--- config.mk ---
export PLATFORM = asap7
export DESIGN_NAME = collision_pair_scheduler
export DESIGN_NICKNAME = d
export VERILOG_FILES = /design/src/rtl/collision_pair_scheduler_pkg.sv /design/src/rtl/collision_pair_scheduler_pair_iterator.sv /design/src/rtl/collision_pair_scheduler.sv
export SDC_FILE = /design/constraint.sdc
export NUM_CORES = 1
export LEC_CHECK = 0
export ABC_AREA = 1
export BUFFER_PORTS_ARGS = -buffer_cell BUFx4_ASAP7_75t_R
export CAP_MARGIN = 10
export CORE_AREA = 1 1 13.1 19.3
export CORNER = BC
export CTS_BUF_LIST = BUFx8_ASAP7_75t_R
export DETAILED_ROUTE_END_ITERATION = 8
export DIE_AREA = 0 0 14.1 20.3
export GPL_ROUTABILITY_DRIVEN = 0
export PLACE_DENSITY = 0.82
export SETUP_SLACK_MARGIN = 30.0
export SLEW_MARGIN = 20
export SYNTH_ARGS = -nofsm -noshare
export SYNTH_HDL_FRONTEND = slang
export SYNTH_SLANG_ARGS = --single-unit
export TNS_END_PERCENT = 30
--- constraint.sdc ---
# times in ps, capacitances in fF
create_clock -name clk -period 780 [get_ports clk]
set_input_delay 78 -clock clk [delete_from_list [all_inputs] [get_ports clk]]
set_output_delay 78 -clock clk [all_outputs]
set_load 0.5 [all_outputs]
--- src/rtl/collision_pair_scheduler_pkg.sv ---
// Shared types and default sizing for the collision pair scheduler.
package collision_pair_scheduler_pkg;

  typedef enum logic [1:0] {
    IDLE = 2'd0,
    SCAN = 2'd1,
    WAIT = 2'd2,
    DONE = 2'd3
  } state_t;

  localparam int DEF_NUM_BALLS = 16;
  localparam int DEF_IDX_W     = 4;
  localparam int DEF_COOLDOWN  = 5;

endpackage

--- src/rtl/collision_pair_scheduler_pair_iterator.sv ---
// Walks the upper-triangle ball pairs (i<j) in row-major order; holds on the final pair.
module pair_iterator
  import collision_pair_scheduler_pkg::*;
#(
  parameter int NUM_BALLS = DEF_NUM_BALLS,
  parameter int IDX_W     = DEF_IDX_W
) (
  input  logic             clk,
  input  logic             reset,
  input  logic             init,
  input  logic             advance,
  output logic [IDX_W-1:0] i,
  output logic [IDX_W-1:0] j,
  output logic             last
);

  localparam logic [IDX_W-1:0] LAST_I = IDX_W'(NUM_BALLS - 2);
  localparam logic [IDX_W-1:0] LAST_J = IDX_W'(NUM_BALLS - 1);

  assign last = (i == LAST_I) && (j == LAST_J);

  always_ff @(posedge clk or posedge reset) begin
    if (reset) begin
      i <= '0;
      j <= '0;
    end else if (init) begin
      i <= '0;
      j <= IDX_W'(1);
    end else if (advance && !last) begin
      if (j < LAST_J) begin
        j <= j + 1'b1;
      end else begin
        i <= i + 1'b1;
        j <= i + IDX_W'(2);
      end
    end
  end

endmodule

--- src/rtl/collision_pair_scheduler.sv ---
// Per-frame scheduler feeding ball pairs to a shared collision checker, with per-ball cooldown.
// Optional build macro POCKET_SKIP_EN: also skip pairs whose balls are off the table (ball_active).
module collision_pair_scheduler
  import collision_pair_scheduler_pkg::*;
#(
  parameter int NUM_BALLS = DEF_NUM_BALLS,
  parameter int IDX_W     = DEF_IDX_W,
  parameter int COOLDOWN  = DEF_COOLDOWN
) (
  input  logic                 clk,
  input  logic                 reset,
  input  logic                 frame_tick,
  input  logic [NUM_BALLS-1:0] ball_active,
  output logic                 req_valid,
  output logic [IDX_W-1:0]     req_a,
  output logic [IDX_W-1:0]     req_b,
  input  logic                 req_ready,
  input  logic                 resp_valid,
  input  logic                 resp_collided,
  output logic                 hit_valid,
  output logic [IDX_W-1:0]     hit_a,
  output logic [IDX_W-1:0]     hit_b,
  output logic                 busy,
  output logic                 scan_done,
  output logic                 overrun
);

  localparam logic [2:0] CD_LOAD = 3'(COOLDOWN);

  state_t               state;
  logic [2:0]           cooldown [NUM_BALLS];
  logic [NUM_BALLS-1:0] lock;
  logic [IDX_W-1:0]     pair_i;
  logic [IDX_W-1:0]     pair_j;
  logic                 pair_last;
  logic                 eligible;
  logic                 iter_init;
  logic                 iter_advance;

  always_comb begin
    eligible = (cooldown[pair_i] == 3'd0) && (cooldown[pair_j] == 3'd0) &&
               !lock[pair_i] && !lock[pair_j];
`ifdef POCKET_SKIP_EN
    eligible = eligible && ball_active[pair_i] && ball_active[pair_j];
`endif
  end

`ifndef POCKET_SKIP_EN
  logic unused_ball_active;
  assign unused_ball_active = ^ball_active;
`endif

  // The iterator moves on skipped pairs in SCAN and on every checker response in WAIT.
  assign iter_init    = (state == IDLE) && frame_tick;
  assign iter_advance = ((state == SCAN) && !req_valid && !eligible) ||
                        ((state == WAIT) && resp_valid);

  pair_iterator #(
    .NUM_BALLS (NUM_BALLS),
    .IDX_W     (IDX_W)
  ) u_pair_iterator (
    .clk     (clk),
    .reset   (reset),
    .init    (iter_init),
    .advance (iter_advance),
    .i       (pair_i),
    .j       (pair_j),
    .last    (pair_last)
  );

  always_ff @(posedge clk or posedge reset) begin
    if (reset) begin
      state     <= IDLE;
      req_valid <= 1'b0;
      req_a     <= '0;
      req_b     <= '0;
      hit_valid <= 1'b0;
      hit_a     <= '0;
      hit_b     <= '0;
      busy      <= 1'b0;
      scan_done <= 1'b0;
      overrun   <= 1'b0;
      lock      <= '0;
      for (int k = 0; k < NUM_BALLS; k++) cooldown[k] <= 3'd0;
    end else begin
      hit_valid <= 1'b0;
      scan_done <= 1'b0;
      overrun   <= frame_tick && (state != IDLE);
      unique case (state)
        IDLE: begin
          if (frame_tick) begin
            for (int k = 0; k < NUM_BALLS; k++) begin
              if (cooldown[k] != 3'd0) cooldown[k] <= cooldown[k] - 3'd1;
            end
            lock  <= '0;
            busy  <= 1'b1;
            state <= SCAN;
          end
        end
        // Requests are launched one cycle after the pair is found eligible and held until accepted.
        SCAN: begin
          if (req_valid) begin
            if (req_ready) begin
              req_valid <= 1'b0;
              state     <= WAIT;
            end
          end else if (eligible) begin
            req_valid <= 1'b1;
            req_a     <= pair_i;
            req_b     <= pair_j;
          end else if (pair_last) begin
            busy      <= 1'b0;
            scan_done <= 1'b1;
            state     <= DONE;
          end
        end
        // Reloads only happen here, never alongside the IDLE decrement, so a reload always wins.
        WAIT: begin
          if (resp_valid) begin
            if (resp_collided) begin
              hit_valid        <= 1'b1;
              hit_a            <= pair_i;
              hit_b            <= pair_j;
              cooldown[pair_i] <= CD_LOAD;
              cooldown[pair_j] <= CD_LOAD;
              lock[pair_i]     <= 1'b1;
              lock[pair_j]     <= 1'b1;
            end
            if (pair_last) begin
              busy      <= 1'b0;
              scan_done <= 1'b1;
              state     <= DONE;
            end else begin
              state <= SCAN;
            end
          end
        end
        DONE: state <= IDLE;
      endcase
    end
  end

endmodule

# Yosys cells after proc, flatten, opt, wreduce, memory -nomap -nowiden
# Index checks and enable logic that the tools add are counted.
[totals]
ff_bits = 95
inputBits = 22
output_inout_bits = 21
wordCells = 236
[op_classes]
add_sub_neg = 19
magnitude_cmp = 9
eq_ne = 30
mux = 73
bitwise_logic = 11
n_reduce_logical = 65
[ops]
columns = ["op", "n"]
rows = [
  ["$mux W48", 3],
  ["$pmux W48 S2", 1],
  ["$reduce_and A5 Y1", 18],
  ["$mux W3", 22],
  ["$or A32 B32 Y32", 2],
  ["$reduce_bool A3 Y1", 17],
  ["$mux W16", 3],
  ["$sub A3 B1 Y3 const B", 16],
  ["$and A16 B16 Y16", 2],
  ["$ne A2 B1 Y1 const B", 16],
  ["$not A16 Y16", 2],
  ["$or A16 B16 Y16", 2],
  ["$pmux W16 S2", 1],
  ["$bmux W3 S4", 2],
  ["$demux W3 S4", 2],
  ["$mux W4", 6],
  ["$mux W1", 19],
  ["$logic_and A1 B1 Y1", 14],
  ["$mux W2", 7],
  ["$ne A2 B2 Y1 const B", 6],
  ["$ge A5 B5 Y1 const B", 2],
  ["$lt A4 B5 Y1 const B", 2],
  ["$lt A5 B1 Y1 const B", 2],
  ["$not A4 Y5", 2],
  ["23 further kinds", 38],
]

# Longest topological paths before layout
# Gate-level depths: netlist of run 1.
[depth]
depth_word = 14
ltp_mapped = 17
mapped_depth_nobuf = 14

# Cells and area by module
# A second synthesis of run 1 with hierarchy kept.
[unflattened]
cells_unflattened = 1053
area_unflattened_um2 = 123.843
[modules_own_cells]
columns = ["module", "n_inst", "cells_each", "area_per_inst_um2", "seq_area_each_um2"]
rows = [
  ["collision_pair_scheduler", 1, 976, 113.841, 32.980],
  ["pair_iterator", 1, 77, 10.002, 3.033],
]

# Least setup slack after synthesis of run 1
# Ideal clock, no wire load.
[synth_path]
kind = "in2reg"
start = "in frame_tick"
end = "reg cooldown[29] in the netlist's numbering"
setup_time_ps = 15.2
arrival_time_ps = 251.5
t_required_ps = 764.8
path_slack_ps = 513.3
stages = 9
n_path_buf = 2
cell_sequence = "AND3x1 BUFx2 NOR2x1 INVx1 BUFx2 NAND2x1 AO32x1 AO22x1 OAI21x1"
[synth_between]
elab_chain_len = 2
[synth_rtl]
columns = ["element", "line_no", "rtl"]
rows = [
  ["from (decl)", "collision_pair_scheduler.sv:12", "input logic frame_tick,"],
  ["$ne A2 B2 Y1 (no source line)", "--", ""],
  ["$reduce_and A5 Y1 (no source line)", "--", ""],
  ["to (signal, indexed assignment)", "collision_pair_scheduler.sv:124", "cooldown[pair_i] <= CD_LOAD;"],
  ["to (signal, indexed assignment)", "collision_pair_scheduler.sv:125", "cooldown[pair_j] <= CD_LOAD;"],
  ["to (decl)", "collision_pair_scheduler.sv:31", "logic [2:0] cooldown [NUM_BALLS];"],
]
# No other way between the ends.
# A chain may end at the register's enable or synchronous reset.

# Worst setup path in the final report of run 1
[layout_path]
start = "reg state[0]"
end = "reg cooldown[38] in the netlist's numbering"
[layout_between]
elab_chain_len = 3
elab_cells_between_ends = 9
classes_between = "5 x eq/ne; 1 x mux; 3 x reduce/logical"
[layout_rtl]
columns = ["element", "line_no", "rtl"]
rows = [
  ["from (decl)", "collision_pair_scheduler.sv:30", "state_t state;"],
  ["from (signal assigned)", "collision_pair_scheduler.sv:73", "state <= IDLE;"],
  ["from (signal assigned)", "collision_pair_scheduler.sv:97", "state <= SCAN;"],
  ["from (signal assigned)", "collision_pair_scheduler.sv:105", "state <= WAIT;"],
  ["$eq A2 B2 Y1 or $logic_not A2 Y1 (tied branches)", "collision_pair_scheduler.sv:89", "unique case (state)"],
  ["$ne A2 B2 Y1 (no source line), or another cell as far along", "--", ""],
  ["$reduce_and A5 Y1 (no source line)", "--", ""],
]
# Parallel ways exist; a longest one is shown, timed or not.

==> Implementation_results.wiki, run 1 <==
{| class="wikitable"
! Metric !! Value
|-
| Crit. End Element || flop
|-
| First-pass GRT wire length || 4113 um
|-
| Proportion of register bits with asynchronous set or reset after synthesis || 100.0%
|-
| Syn_area_per_cell || 0.1169 um^2
|-
| Final period util || 65.39%
|-
| Placement Cell Area || 123.3 um^2
|-
| Cell with the biggest individual delay on the critical path || AND3x1_ASAP7_75t_R
|-
| Highest clock rate || 1961 MHz
|-
| Number of placement rows || 67
|-
| Clock tree from TritonCTS || done
|-
| Fraction of layout instances using a drive strength above 1 || 10.67%
|-
| Pwr dens || 10940 nW/um^2
|-
| Sequential group share of total power || 26.9%
|-
| Largest net degree at the start of global routing || 59
|-
| Effective utilization at floorplan || 54.34%
|-
| Peak per-stage delay on the critical path || 85 ps
|-
| Vias in the first global route || 8282
|-
| Global router's overall resource usage || 11.32%
|-
| Setup slack of the critical path after layout || 269.9 ps
|-
| Ys Warns || 1
|-
| Flop and latch count out of synthesis || 95
|-
| Setup clock skew after layout || 4.149 ps
|-
| CP delay by family, top || simple AND/OR/NAND/NOR gates
|-
| Time the worst path needs with I/O delays and setup || 510.1 ps
|-
| Clk network pwr share || 9.8%
|-
| Hold path depth || 1
|-
| Area of all placed cells without fillers || 126.2 um^2
|-
| Number of setup violations in the final report || 0
|-
| Residual DRC count || 0
|-
| Detailed-routing iteration count for the pre-antenna-repair pass || 4
|-
| Cells along the critical path || INVx1 > NOR2x1 > AND3x1 > NOR2x1 > INVx1 > AND2x2 > INVx1 > AO32x1 > NAND2x1 > OA21x2
|-
| Cell repeated most along the worst path || INVx1_ASAP7_75t_R
|-
| Data arrival time of the worst path || 541 ps
|-
| Die Y-Extent || 20.30 um
|-
| Worst setup slack before clock tree synthesis || 284.3 ps
|-
| Clock latency at the later pin of the worst-skew pair || 45 ps
|-
| Clock slew seen by the registers of the worst setup and hold paths || 17 ps
|-
| Number of hold buffers added after CTS || 0
|-
| Commonest non-fill, non-tap cell in the layout || INVx1_ASAP7_75t_R
|-
| Final sum of negative setup slack || 0 ps
|-
| Leading register cell type out of synthesis || DFFASRHQNx1_ASAP7_75t_R
|-
| Tot Pwr || 1.381 mW
|-
| Instance count on the critical path || 10
|-
| FF-to-FF path depth || 10
|-
| Switching part of the total power || 53.60%
|-
| Buffer type at the clock tree root || BUFx8_ASAP7_75t_R
|-
| Clock Path Buffers || 2
|-
| Violation count after the first detailed-route iteration || 196
|-
| Port Buffers || 26
|-
| Core footprint || 217.8 um^2
|-
| Net switching component of the power || 0.7405 mW
|-
| Netlist cell types || 33
|-
| Hold Violations, Final || 0
|-
| Worst slew margin relative to its limit || 35.06%
|-
| Number of buffers and inverters on the critical path || 3
|-
| Per-cell via count in the routed design || 7.209
|-
| Synth-to-layout area growth || 6.651%
|-
| Max-cap violations || 0
|-
| Instance count of the mapped netlist || 1013
|-
| Combinational cell fraction of total power || 63.3%
|-
| Proportion of synthesized chip area in sequential cells || 30.42%
|-
| I/O pins || 43
|-
| Worst hold slack || 42.53 ps
|-
| Area of the mapped netlist || 118.4 um^2
|-
| Count of cells resized by post-cts repair || 0
|-
| Min-delay worst type || flop to flop
|-
| Required time of the worst setup path || 811 ps
|-
| Largest voltage drop on the vdd net || 3288 uV
|-
| Slew of the pin with the lowest slew margin || 207.8 ps
|-
| Total Die Area || 286.2 um^2
|-
| Maximum level of the CTS H-tree || 3
|-
| Layout Nets || 1114
|-
| Number of vias in the routed layout || 8874
|-
| Biggest fanout along the worst timing path || 24
|-
| Num CTS Buffers || 9
|-
| Fin. max-slew vios || 0
|-
| Int Pwr || 0.6409 mW
|-
| Number of buffers inserted to repair setup after CTS || 0
|-
| Count of clock tree sinks || 95
|-
| Type of element launching the critical path || flop
|-
| RSZ-0062 raised after global routing || false
|-
| Placed wire-length estimate || 1848 um
|-
| Reported leakage power || 63.40 nW
|-
| DRT Wirelength || 2628 um
|-
| Commonest non-fill, non-tap cells in the layout || INVx1_ASAP7_75t_R, NOR2x1_ASAP7_75t_R, NAND2x1_ASAP7_75t_R
|-
| Result of the run || finished, final reports clean
|-
| Routed length per placed instance || 2.135 um
|-
| Antenna diodes || 0
|-
| Critical path class || flop to flop
|-
| Die boundary width || 14.10 um
|-
| Remaining global-route overflow || 0
|-
| Number of routed nets with antenna violations || 0
|}
[per-layer routing]
metal / vias up / track usage (%) / routed length, um
M7: - / 0 / 0
M6: 0 / 0 / 0
M5: 0 / 3.720 / 102
M4: 76 / 1.319 / 252
M3: 594 / 26.26 / 1484
M2: 4883 / 23.04 / 788
M1: 3321 / - / -
[power by group through the flow]
stage               Sequential [mW]  Clock (mW)  Combinational [mW]
floorplan                     0.334           0               0.839
global placement              0.374           0               0.852
detailed placement            0.375           0               0.861
global route                  0.376       0.142               0.904
CTS                           0.370       0.137               0.864
finish                        0.371       0.136               0.874
[stage by stage]
stage	utilization [%]	cells
CTS	57.95	1231
floorplan	-	1107
global route	57.95	1231
global placement	56.61	1215
detailed placement	56.61	1215
finish	57.95	1231
[path summary, 6_finish.rpt]
path | start | end | slack [ps]
setup / recovery | state[0] | cooldown[38] | 270
hold / removal | lock[11] | lock[11] | 43
setup reg to reg | state[0] | cooldown[38] | 270
hold reg to reg | lock[11] | lock[11] | 43
max in group asynchronous | reset | lock[7] | 612
min in group asynchronous | reset | req_a[0] | 57
[Yosys cell counts (all sizes together), types with 8 or more instances]
cell | number | area, um^2
NAND2 | 144 | 12.77
AO22 | 8 | 1.050
OR4 | 10 | 1.021
OA211 | 10 | 1.166
OA21 | 17 | 1.735
AOI21 | 80 | 9.331
NOR2 | 168 | 14.93
AND2 | 23 | 2.012
AO32 | 24 | 2.799
BUF | 57 | 6.240
AOI22 | 10 | 1.458
INV | 173 | 7.742
AO21 | 69 | 6.065
AND3 | 18 | 1.575
DFFASRHQN | 95 | 36.01
OAI21 | 92 | 10.73
[final cells by class]
| type | instances | area (um^2) |
|---|---|---|
| Multi-Input combinational cell | 687 | 68.34 |
| Sequential cell | 95 | 36.01 |
| Clock inverter | 7 | 1.356 |
| Tie cell | 95 | 4.155 |
| Timing Repair Buffer | 31 | 3.149 |
| Inverter | 173 | 7.757 |
| Clock buffer | 9 | 1.575 |
| Fill cell | 1170 | 91.59 |
| Tap cell | 134 | 3.907 |
[registers in the layout, indices dropped and copies added (netlist names)]
name,count
scan_done,1
state,2
req_valid,1
busy,1
cooldown,48
u_pair_iterator.i,4
hit_valid,1
overrun,1
hit_a,4
req_b,4
lock,16
hit_b,4
u_pair_iterator.j,4
req_a,4
[cells by family after synthesis]
logic type             count (synthesis)  share of synthesized area (%)
flip-flops                            95                          30.42
AND/OR/NAND/NOR                      372                          28.08
buffers and inverters                230                          11.81
AO/OA/AOI/OAI                        313                          29.38
other                                  1                        0.03695
XOR/XNOR                               2                         0.2710
No activity file was read; power rests on OpenSTA's default activity.
==> inputs of run 2 (changes only) <==
--- a/config.mk
+++ b/config.mk
@@ -14,7 +14,7 @@
 export DETAILED_ROUTE_END_ITERATION = 8
 export DIE_AREA = 0 0 14.1 20.3
 export GPL_ROUTABILITY_DRIVEN = 0
-export PLACE_DENSITY = 0.82
+export PLACE_DENSITY = 0.85
 export SETUP_SLACK_MARGIN = 30.0
 export SLEW_MARGIN = 20
 export SYNTH_ARGS = -nofsm -noshare
==> constraint.sdc (replaced) <==
# times in ps, capacitances in fF
create_clock -name clk -period 412 [get_ports clk]
set_input_delay 41.2 -clock clk [delete_from_list [all_inputs] [get_ports clk]]
set_output_delay 41.2 -clock clk [all_outputs]
set_load 0.5 [all_outputs]
==> run 2 against run 1 <==
Against the previous run:
- clock skew is 0.10 ps lower
- clock-buffer cell count is 1 higher
- combinational power is 92% higher
- register-to-register slack worse by 190 ps
- wire length is 0.27% lower
- final cell count is 1.3% higher
- worst hold slack worse by 24 ps
- core utilization is 0.50 points higher
- global-route usage is 0.16 points higher
- fmax is 56% higher
- sequential share of layout area is 0.25 points lower
==> Implementation_results.wiki, run 2 (same netlist as run 1, synthesis figures left out) <==
{| class="wikitable"
! Metric !! Value
|-
| Effective utilization at floorplan || 54.34% (unchanged)
|-
| Min-delay worst type || input port to flop
|-
| Global router's overall resource usage || 11.48% (+0.16 points)
|-
| Launch instance of the worst register-to-register path || u_pair_iterator.i[3]
|-
| Final period util || 79.42% (+14 points)
|-
| Layout Nets || 1130 (+1.4%)
|-
| Slack of the worst reg-to-reg path || 85 ps (-185 ps)
|-
| Slew of the pin with the lowest slew margin || 171.1 ps (-36.75 ps)
|-
| M3 GRT Util || 27.46% (+1.2 points)
|-
| Fin. max-slew vios || 0 (unchanged)
|-
| Critical path class || flop to flop
|-
| Residual DRC count || 0 (unchanged)
|-
| Setup clock skew after layout || 4.045 ps (-0.1042 ps)
|-
| Clock slew seen by the registers of the worst setup and hold paths || 16 ps (about the same)
|-
| Number of hold buffers added after CTS || 0 (unchanged)
|-
| Combinational cell fraction of total power || 63.9% (+0.6 points)
|-
| Placed wire-length estimate || 1948 um (+5.4%)
|-
| Biggest fanout along the worst timing path || 17 (-29%)
|-
| Area of all placed cells without fillers || 127.3 um^2 (+0.87%)
|-
| DRT Wirelength || 2621 um (-0.27%)
|-
| Clk network pwr share || 10.0% (+0.2 points)
|-
| Port Buffers || 26 (unchanged)
|-
| Violation count after the first detailed-route iteration || 163 (-17%)
|-
| Number of buffers inserted to repair setup after CTS || 0 (unchanged)
|-
| Die boundary width || 14.10 um (unchanged)
|-
| Number of setup violations in the final report || 0 (unchanged)
|-
| Routed length per placed instance || 2.102 um (-1.5%)
|-
| Die Y-Extent || 20.30 um (unchanged)
|-
| Max reg flops || 48 (unchanged)
|-
| Number of placement rows || 67 (unchanged)
|-
| Hold Violations, Final || 0 (unchanged)
|-
| Synth-to-layout area growth || 7.575%
|-
| Commonest non-fill, non-tap cell in the layout || INVx1_ASAP7_75t_R
|-
| Max-cap violations || 0 (unchanged)
|-
| Maximum level of the CTS H-tree || 3 (unchanged)
|-
| R2R Path End || state[1]
|-
| First-pass GRT wire length || 4150 um (+0.90%)
|-
| Fraction of layout instances using a drive strength above 1 || 11.95% (+1.3 points)
|-
| Core footprint || 217.8 um^2 (unchanged)
|-
| Sequential group share of total power || 26.1% (-0.8 points)
|-
| M4 Usage GRT || 1.389% (+0.070 points)
|-
| Time the worst path needs with I/O delays and setup || 327.2 ps (-182.9 ps)
|-
| Clock latency at the later pin of the worst-skew pair || 45 ps (about the same)
|-
| Highest clock rate || 3056 MHz (+56%)
|-
| Antenna diodes || 0 (unchanged)
|-
| Vias in the first global route || 8426 (+1.7%)
|-
| Num CTS Buffers || 9 (unchanged)
|-
| Count of cells resized by post-cts repair || 0 (unchanged)
|-
| Biggest register || cooldown
|-
| Clock tree from TritonCTS || done
|-
| Net switching component of the power || 1.403 mW (+90%)
|-
| Largest voltage drop on the vdd net || 5741 uV (+75%)
|-
| Remaining global-route overflow || 0 (unchanged)
|-
| Global Route M2 Usage || 22.36% (-0.68 points)
|-
| Number of vias in the routed layout || 8995 (+1.4%)
|-
| Worst setup slack before clock tree synthesis || 92.20 ps (-192.1 ps)
|-
| Clock Path Buffers || 2 (unchanged)
|-
| Worst slew margin relative to its limit || 46.54% (+11 points)
|-
| Required time of the worst setup path || 443 ps (-368 ps)
|-
| Crit. End Element || flop
|-
| I/O pins || 43 (unchanged)
|-
| Hold path depth || 2 (+1)
|-
| Per-cell via count in the routed design || 7.213 (about the same)
|-
| Count of clock tree sinks || 95 (unchanged)
|-
| RSZ-0062 raised after global routing || false
|-
| Result of the run || finished, final reports clean
|-
| Data arrival time of the worst path || 358 ps (-183 ps)
|-
| Buffer type at the clock tree root || BUFx8_ASAP7_75t_R
|-
| Switching part of the total power || 53.35% (-0.25 points)
|-
| FF-to-FF path depth || 11 (+1)
|-
| Commonest non-fill, non-tap cells in the layout || INVx1_ASAP7_75t_R, NOR2x1_ASAP7_75t_R, NAND2x1_ASAP7_75t_R
|-
| Type of element launching the critical path || flop
|-
| Final sum of negative setup slack || 0 ps (unchanged)
|-
| Setup slack of the critical path after layout || 84.80 ps (-185.1 ps)
|-
| Pwr dens || 20650 nW/um^2 (+89%)
|-
| Beginning of the worst hold path || resp_collided
|-
| Reported leakage power || 64.92 nW (+2.4%)
|-
| Layer carrying the most global-route usage || M3
|-
| Number of routed nets with antenna violations || 0 (unchanged)
|-
| Detailed-routing iteration count for the pre-antenna-repair pass || 4 (unchanged)
|-
| Hold Path End || lock[8]
|-
| Largest registers ranked by flip-flop count || cooldown x48, lock x16
|-
| Int Pwr || 1.227 mW (+91%)
|-
| Largest net degree at the start of global routing || 52 (-12%)
|-
| Worst hold slack || 18.99 ps (-23.54 ps)
|-
| Total Die Area || 286.2 um^2 (unchanged)
|-
| Placement Cell Area || 124.8 um^2 (+1.2%)
|}
-- run 2: layout make-up --
type / count / area, um^2
fillers: 1137 / 90.50
multi-input cells: 687 / 68.34
flip-flops and latches: 95 / 36.01
inverters: 173 / 7.757
repair buffers: 47 / 4.607
tie cells: 95 / 4.155
well taps: 134 / 3.907
clock buffers: 10 / 1.750
clock inverters: 6 / 0.8165
-- run 2: per-layer routing --
metal / wire, um / part of all wire (%)
M7: 0 / 0
M6: 0 / 0
M5: 117 / 4.5
M4: 263 / 10
M3: 1513 / 58
M2: 726 / 28
-- run 2: stage by stage --
stage | util (%) | total power [mW] | cells
finish | 58.46 | 2.630 | 1247
global route | 58.46 | 2.712 | 1247
CTS | 58.46 | 2.614 | 1247
detailed placement | 57.28 | 2.353 | 1231
global placement | 57.28 | 2.333 | 1231
floorplan | - | 2.220 | 1107
-- run 2: how the worst max path moves through the flow --
| stage | start | to | slack [ps] |
|---|---|---|---|
| 2_1_floorplan | u_pair_iterator.i[3] | state[1] | 151 |
| 3_3_place_gp | u_pair_iterator.j[1] | state[1] | 92 |
| 3_5_place_dp | u_pair_iterator.j[1] | state[1] | 92 |
| 4_1_cts | u_pair_iterator.j[1] | state[1] | 89 |
| 5_1_grt | u_pair_iterator.i[0] | state[1] | 71 |
| 6_report | u_pair_iterator.i[3] | state[1] | 85 |
-- run 2: critical path, stage by stage (launching register included) --
cell and delay, ps:
DFFASRHQNx1_ASAP7_75t_R 65, INVx1_ASAP7_75t_R 45, NOR2x1_ASAP7_75t_R 51, OAI21x1_ASAP7_75t_R 17, NAND2x1_ASAP7_75t_R 13, NOR2x1_ASAP7_75t_R 12
NAND2x2_ASAP7_75t_R 15, NOR2x2_ASAP7_75t_R 13, NAND2x2_ASAP7_75t_R 29, NAND2x1_ASAP7_75t_R 15, NOR2x1_ASAP7_75t_R 14, AO21x1_ASAP7_75t_R 16
-- run 2: power by group through the flow --
stage / clock [mW] / combinational, mW / sequential, mW
floorplan: 0 / 1.59 / 0.632
global placement: 0 / 1.64 / 0.691
detailed placement: 0 / 1.66 / 0.694
CTS: 0.263 / 1.66 / 0.686
global route: 0.273 / 1.74 / 0.697
finish: 0.262 / 1.68 / 0.687
==> inputs of run 3 (changes only) <==
--- a/config.mk
+++ b/config.mk
@@ -5,16 +5,16 @@
 export SDC_FILE = /design/constraint.sdc
 export NUM_CORES = 1
 export LEC_CHECK = 0
-export ABC_AREA = 1
+export ABC_AREA = 0
 export BUFFER_PORTS_ARGS = -buffer_cell BUFx4_ASAP7_75t_R
 export CAP_MARGIN = 10
-export CORE_AREA = 1 1 13.1 19.3
+export CORE_AREA = 1 1 11.3 16.6
 export CORNER = BC
 export CTS_BUF_LIST = BUFx8_ASAP7_75t_R
 export DETAILED_ROUTE_END_ITERATION = 8
-export DIE_AREA = 0 0 14.1 20.3
+export DIE_AREA = 0 0 12.3 17.6
 export GPL_ROUTABILITY_DRIVEN = 0
-export PLACE_DENSITY = 0.85
+export PLACE_DENSITY = 0.83
 export SETUP_SLACK_MARGIN = 30.0
 export SLEW_MARGIN = 20
 export SYNTH_ARGS = -nofsm -noshare
==> constraint.sdc (replaced) <==
# times in ps, capacitances in fF
create_clock -name clk -period 310 [get_ports clk]
set_input_delay 31 -clock clk [delete_from_list [all_inputs] [get_ports clk]]
set_output_delay 31 -clock clk [all_outputs]
set_load 0.5 [all_outputs]
==> run 3 against run 2 <==
Against the previous run:
- fmax up 12%
- non-clock buffer count up 10
- flip-flop and latch count unchanged
- sequential power up 31%
- sequential share of layout area up 8.6 points
- wire length down 31%
- clock-buffer cell count down 1
- combinational power down 18%
- synthesized cell count down 38%
- via count down 28%
- worst setup slack worse by 67 ps
- critical path type unchanged
- largest cell class unchanged
==> Implementation_results.wiki, run 3 <==
{| class="wikitable"
! Metric !! Value
|-
| Result of the run || finished, final reports clean
|-
| Number of filler cells placed in the layout || 781 (-31%)
|-
| Synth-to-layout area growth || 14.28%
|-
| Vias in the first global route || 6003 (-29%)
|-
| Crit. End Element || flop
|-
| Antenna diodes || 0 (unchanged)
|-
| Combinational cell fraction of total power || 52.8% (-11 points)
|-
| Highest clock rate || 3425 MHz (+12%)
|-
| Leading cell types by count after synthesis || DFFASRHQNx1_ASAP7_75t_R, INVx1_ASAP7_75t_R, NAND2x1_ASAP7_75t_R
|-
| Total Die Area || 216.5 um^2 (-24%)
|-
| Core footprint || 157.9 um^2 (-28%)
|-
| Min-delay worst type || input port to asynchronous set/reset pin
|-
| Layout Nets || 771 (-32%)
|-
| Most area-consuming cells after synthesis || DFFASRHQNx1_ASAP7_75t_R, NAND2x1_ASAP7_75t_R, AND3x1_ASAP7_75t_R
|-
| First-pass GRT wire length || 2896 um (-30%)
|-
| Type of element launching the critical path || flop
|-
| Leading register cell type out of synthesis || DFFASRHQNx1_ASAP7_75t_R
|-
| Sequential group share of total power || 34.7% (+8.6 points)
|-
| Count of clock tree sinks || 95 (unchanged)
|-
| Cell with the biggest individual delay on the critical path || DFFASRHQNx1_ASAP7_75t_R
|-
| Share of the synthesized area in the top cell type || 42.14% (+12 points)
|-
| RSZ-0062 raised after global routing || true
|-
| Fraction of layout instances using a drive strength above 1 || 24.54% (+13 points)
|-
| Ys Warns || 1 (unchanged)
|-
| Final sum of negative setup slack || 0 ps (unchanged)
|-
| Syn_area_per_cell || 0.1370 um^2 (+17%)
|-
| Routed length per placed instance || 2.077 um (-1.2%)
|-
| Effective utilization at floorplan || 54.13% (-0.21 points)
|-
| Number of vias in the routed layout || 6494 (-28%)
|-
| DRT Wirelength || 1803 um (-31%)
|-
| Residual DRC count || 0 (unchanged)
|-
| Die Y-Extent || 17.60 um (-13%)
|-
| Worst slew margin relative to its limit || 60.89% (+14 points)
|-
| Required time of the worst setup path || 339 ps (-104 ps)
|-
| Port Buffers || 26 (unchanged)
|-
| Hold Violations, Final || 0 (unchanged)
|-
| Yosys top cell by area || DFFASRHQNx1_ASAP7_75t_R
|-
| Clock latency at the later pin of the worst-skew pair || 44 ps (about the same)
|-
| Max reg flops || 48 (unchanged)
|-
| Pwr dens || 26630 nW/um^2 (+29%)
|-
| Buffer type at the clock tree root || BUFx8_ASAP7_75t_R
|-
| Post-route insts no fill || 868 (-30%)
|-
| Number of routed nets with antenna violations || 0 (unchanged)
|-
| I/O pins || 43 (unchanged)
|-
| Fin. max-slew vios || 0 (unchanged)
|-
| Int Pwr || 1.528 mW (+25%)
|-
| Reported leakage power || 48.64 nW (-25%)
|-
| Area of the mapped netlist || 85.47 um^2 (-28%)
|-
| Proportion of synthesized chip area in sequential cells || 42.14% (+12 points)
|-
| Instance count of the mapped netlist || 624 (-38%)
|-
| Tot Pwr || 2.601 mW (-1.1%)
|-
| Biggest fanout along the worst timing path || 21 (+4)
|-
| Top-count cell post-synth || DFFASRHQNx1_ASAP7_75t_R
|-
| Net switching component of the power || 1.073 mW (-24%)
|-
| Number of placement rows || 57 (-15%)
|-
| Max-cap violations || 0 (unchanged)
|-
| Commonest non-fill, non-tap cells in the layout || DFFASRHQNx1_ASAP7_75t_R, TIEHIx1_ASAP7_75t_R, INVx1_ASAP7_75t_R
|-
| Detailed-routing iteration count for the pre-antenna-repair pass || 4 (unchanged)
|-
| Peak per-stage delay on the critical path || 43 ps (-22 ps)
|-
| Setup clock skew after layout || 4.265 ps (+0.2206 ps)
|-
| Switching part of the total power || 41.24% (-12 points)
|-
| Clock slew seen by the registers of the worst setup and hold paths || 16 ps (about the same)
|-
| Global router's overall resource usage || 10.28% (-1.2 points)
|-
| Maximum level of the CTS H-tree || 3 (unchanged)
|-
| Number of setup violations in the final report || 0 (unchanged)
|-
| Data arrival time of the worst path || 321 ps (-38 ps)
|-
| Flop and latch count out of synthesis || 95 (unchanged)
|-
| Cells along the critical path || BUFx6f > INVx3 > AND2x2 > AO21x1 > OA21x2 > OR5x2 > OR4x1 > BUFx6f > NAND2x1 > OA21x2
|-
| Placed Cells || 843 (-32%)
|-
| Violation count after the first detailed-route iteration || 232 (+42%)
|-
| Number of buffers and inverters on the critical path || 3 (+2)
|-
| Netlist cell types || 44 (+33%)
|-
| Clock tree from TritonCTS || done
|-
| Proportion of register bits with asynchronous set or reset after synthesis || 100.0% (unchanged)
|-
| Clk network pwr share || 12.5% (+2.5 points)
|-
| Remaining global-route overflow || 0 (unchanged)
|-
| Critical path class || flop to flop
|-
| Per-cell via count in the routed design || 7.482 (+3.7%)
|-
| Final period util || 94.19% (+15 points)
|-
| Utilization after layout || 61.86% (+3.4 points)
|-
| Clock Path Buffers || 2 (unchanged)
|-
| Biggest register || cooldown
|-
| Num CTS Buffers || 9 (unchanged)
|-
| Slew of the pin with the lowest slew margin || 125.2 ps (-45.89 ps)
|-
| Die boundary width || 12.30 um (-13%)
|-
| Placed wire-length estimate || 1298 um (-33%)
|-
| Time the worst path needs with I/O delays and setup || 292.0 ps (-35.22 ps)
|-
| Largest voltage drop on the vdd net || 10240 uV (+78%)
|-
| Largest net degree at the start of global routing || 48 (-7.7%)
|-
| Largest registers ranked by flip-flop count || cooldown x48, lock x16
|-
| CP delay by family, top || simple AND/OR/NAND/NOR gates
|-
| Number of hold buffers added after CTS || 0 (unchanged)
|}
run 3: path summary, 6_finish.rpt:
| kind | start | end | slack [ps] | cells past startpoint |
|---|---|---|---|---|
| hold / removal | reset | hit_b[0] | 2 | 2 |
| setup reg to reg | u_pair_iterator.j[1] | req_a[1] | 18 | 10 |
| min in group clk | resp_collided | lock[13] | 7 | 2 |
| setup / recovery | u_pair_iterator.j[1] | req_a[1] | 18 | 10 |
| max in group asynchronous | reset | cooldown[26] | 236 | 3 |
| hold reg to reg | lock[3] | lock[3] | 40 | 1 |
run 3: logic make-up after synthesis:
family | after synthesis | synth area share (%)
and+or+nand+nor | 207 | 21.95
AOI/OAI and AO/OA | 204 | 27.33
DFF | 95 | 42.14
xor gates and xnor gates | 2 | 0.3753
other | 1 | 0.05118
buffers and inverters | 115 | 8.154
run 3: area by class of cell:
class	instances	area (um^2)	share of cell area, %
clock buffers	9	1.575	1.612
clock inverters	7	0.8456	0.8658
inverters	78	3.485	3.568
multi-input cells	413	42.44	43.45
flip-flops and latches	95	36.01	36.87
well taps	114	3.324	3.403
tie cells	95	4.155	4.254
repair buffers	57	5.832	5.971
run 3: power by group through the flow:
| stage | clock (mW) | combinational [mW] | sequential (mW) |
|---|---|---|---|
| after floorplan | 0 | 1.17 | 0.861 |
| after CTS | 0.325 | 1.34 | 0.900 |
| after global placement | 0 | 1.31 | 0.900 |
| after global routing | 0.337 | 1.43 | 0.917 |
| after detailed placement | 0 | 1.33 | 0.909 |
| final | 0.324 | 1.37 | 0.903 |
run 3: what timing repair did:
action,4_1_cts,5_1_grt
setup buffers,1,7
setup endpoints to repair,15,16
cloned,0,1
pin swaps,0,1
gates resized for setup,4,3
run 3: routing by layer:
layer | up-vias | part of all wire [%] | track usage [%] | wire length (um)
M2 | 3564 | 29 | 20.83 | 519
M3 | 521 | 57 | 23.85 | 1019
M7 | - | 0 | 0 | 0
M6 | 0 | 0 | 0 | 0
M5 | 0 | 3.6 | 3.059 | 65
M4 | 75 | 11 | 1.911 | 199
M1 | 2334 | - | - | -
run 3: through the flow:
step                      instance area [um^2]  setup slack (ps)  hold WS (ps)
final                                    97.67             18.02         1.716
after detailed placement                 94.27             20.14         38.99
after global placement                   94.27             21.50         38.56
after global routing                     97.67             12.40         2.613
after floorplan                          89.70             29.83         35.55
after CTS                                96.85             24.17         3.066
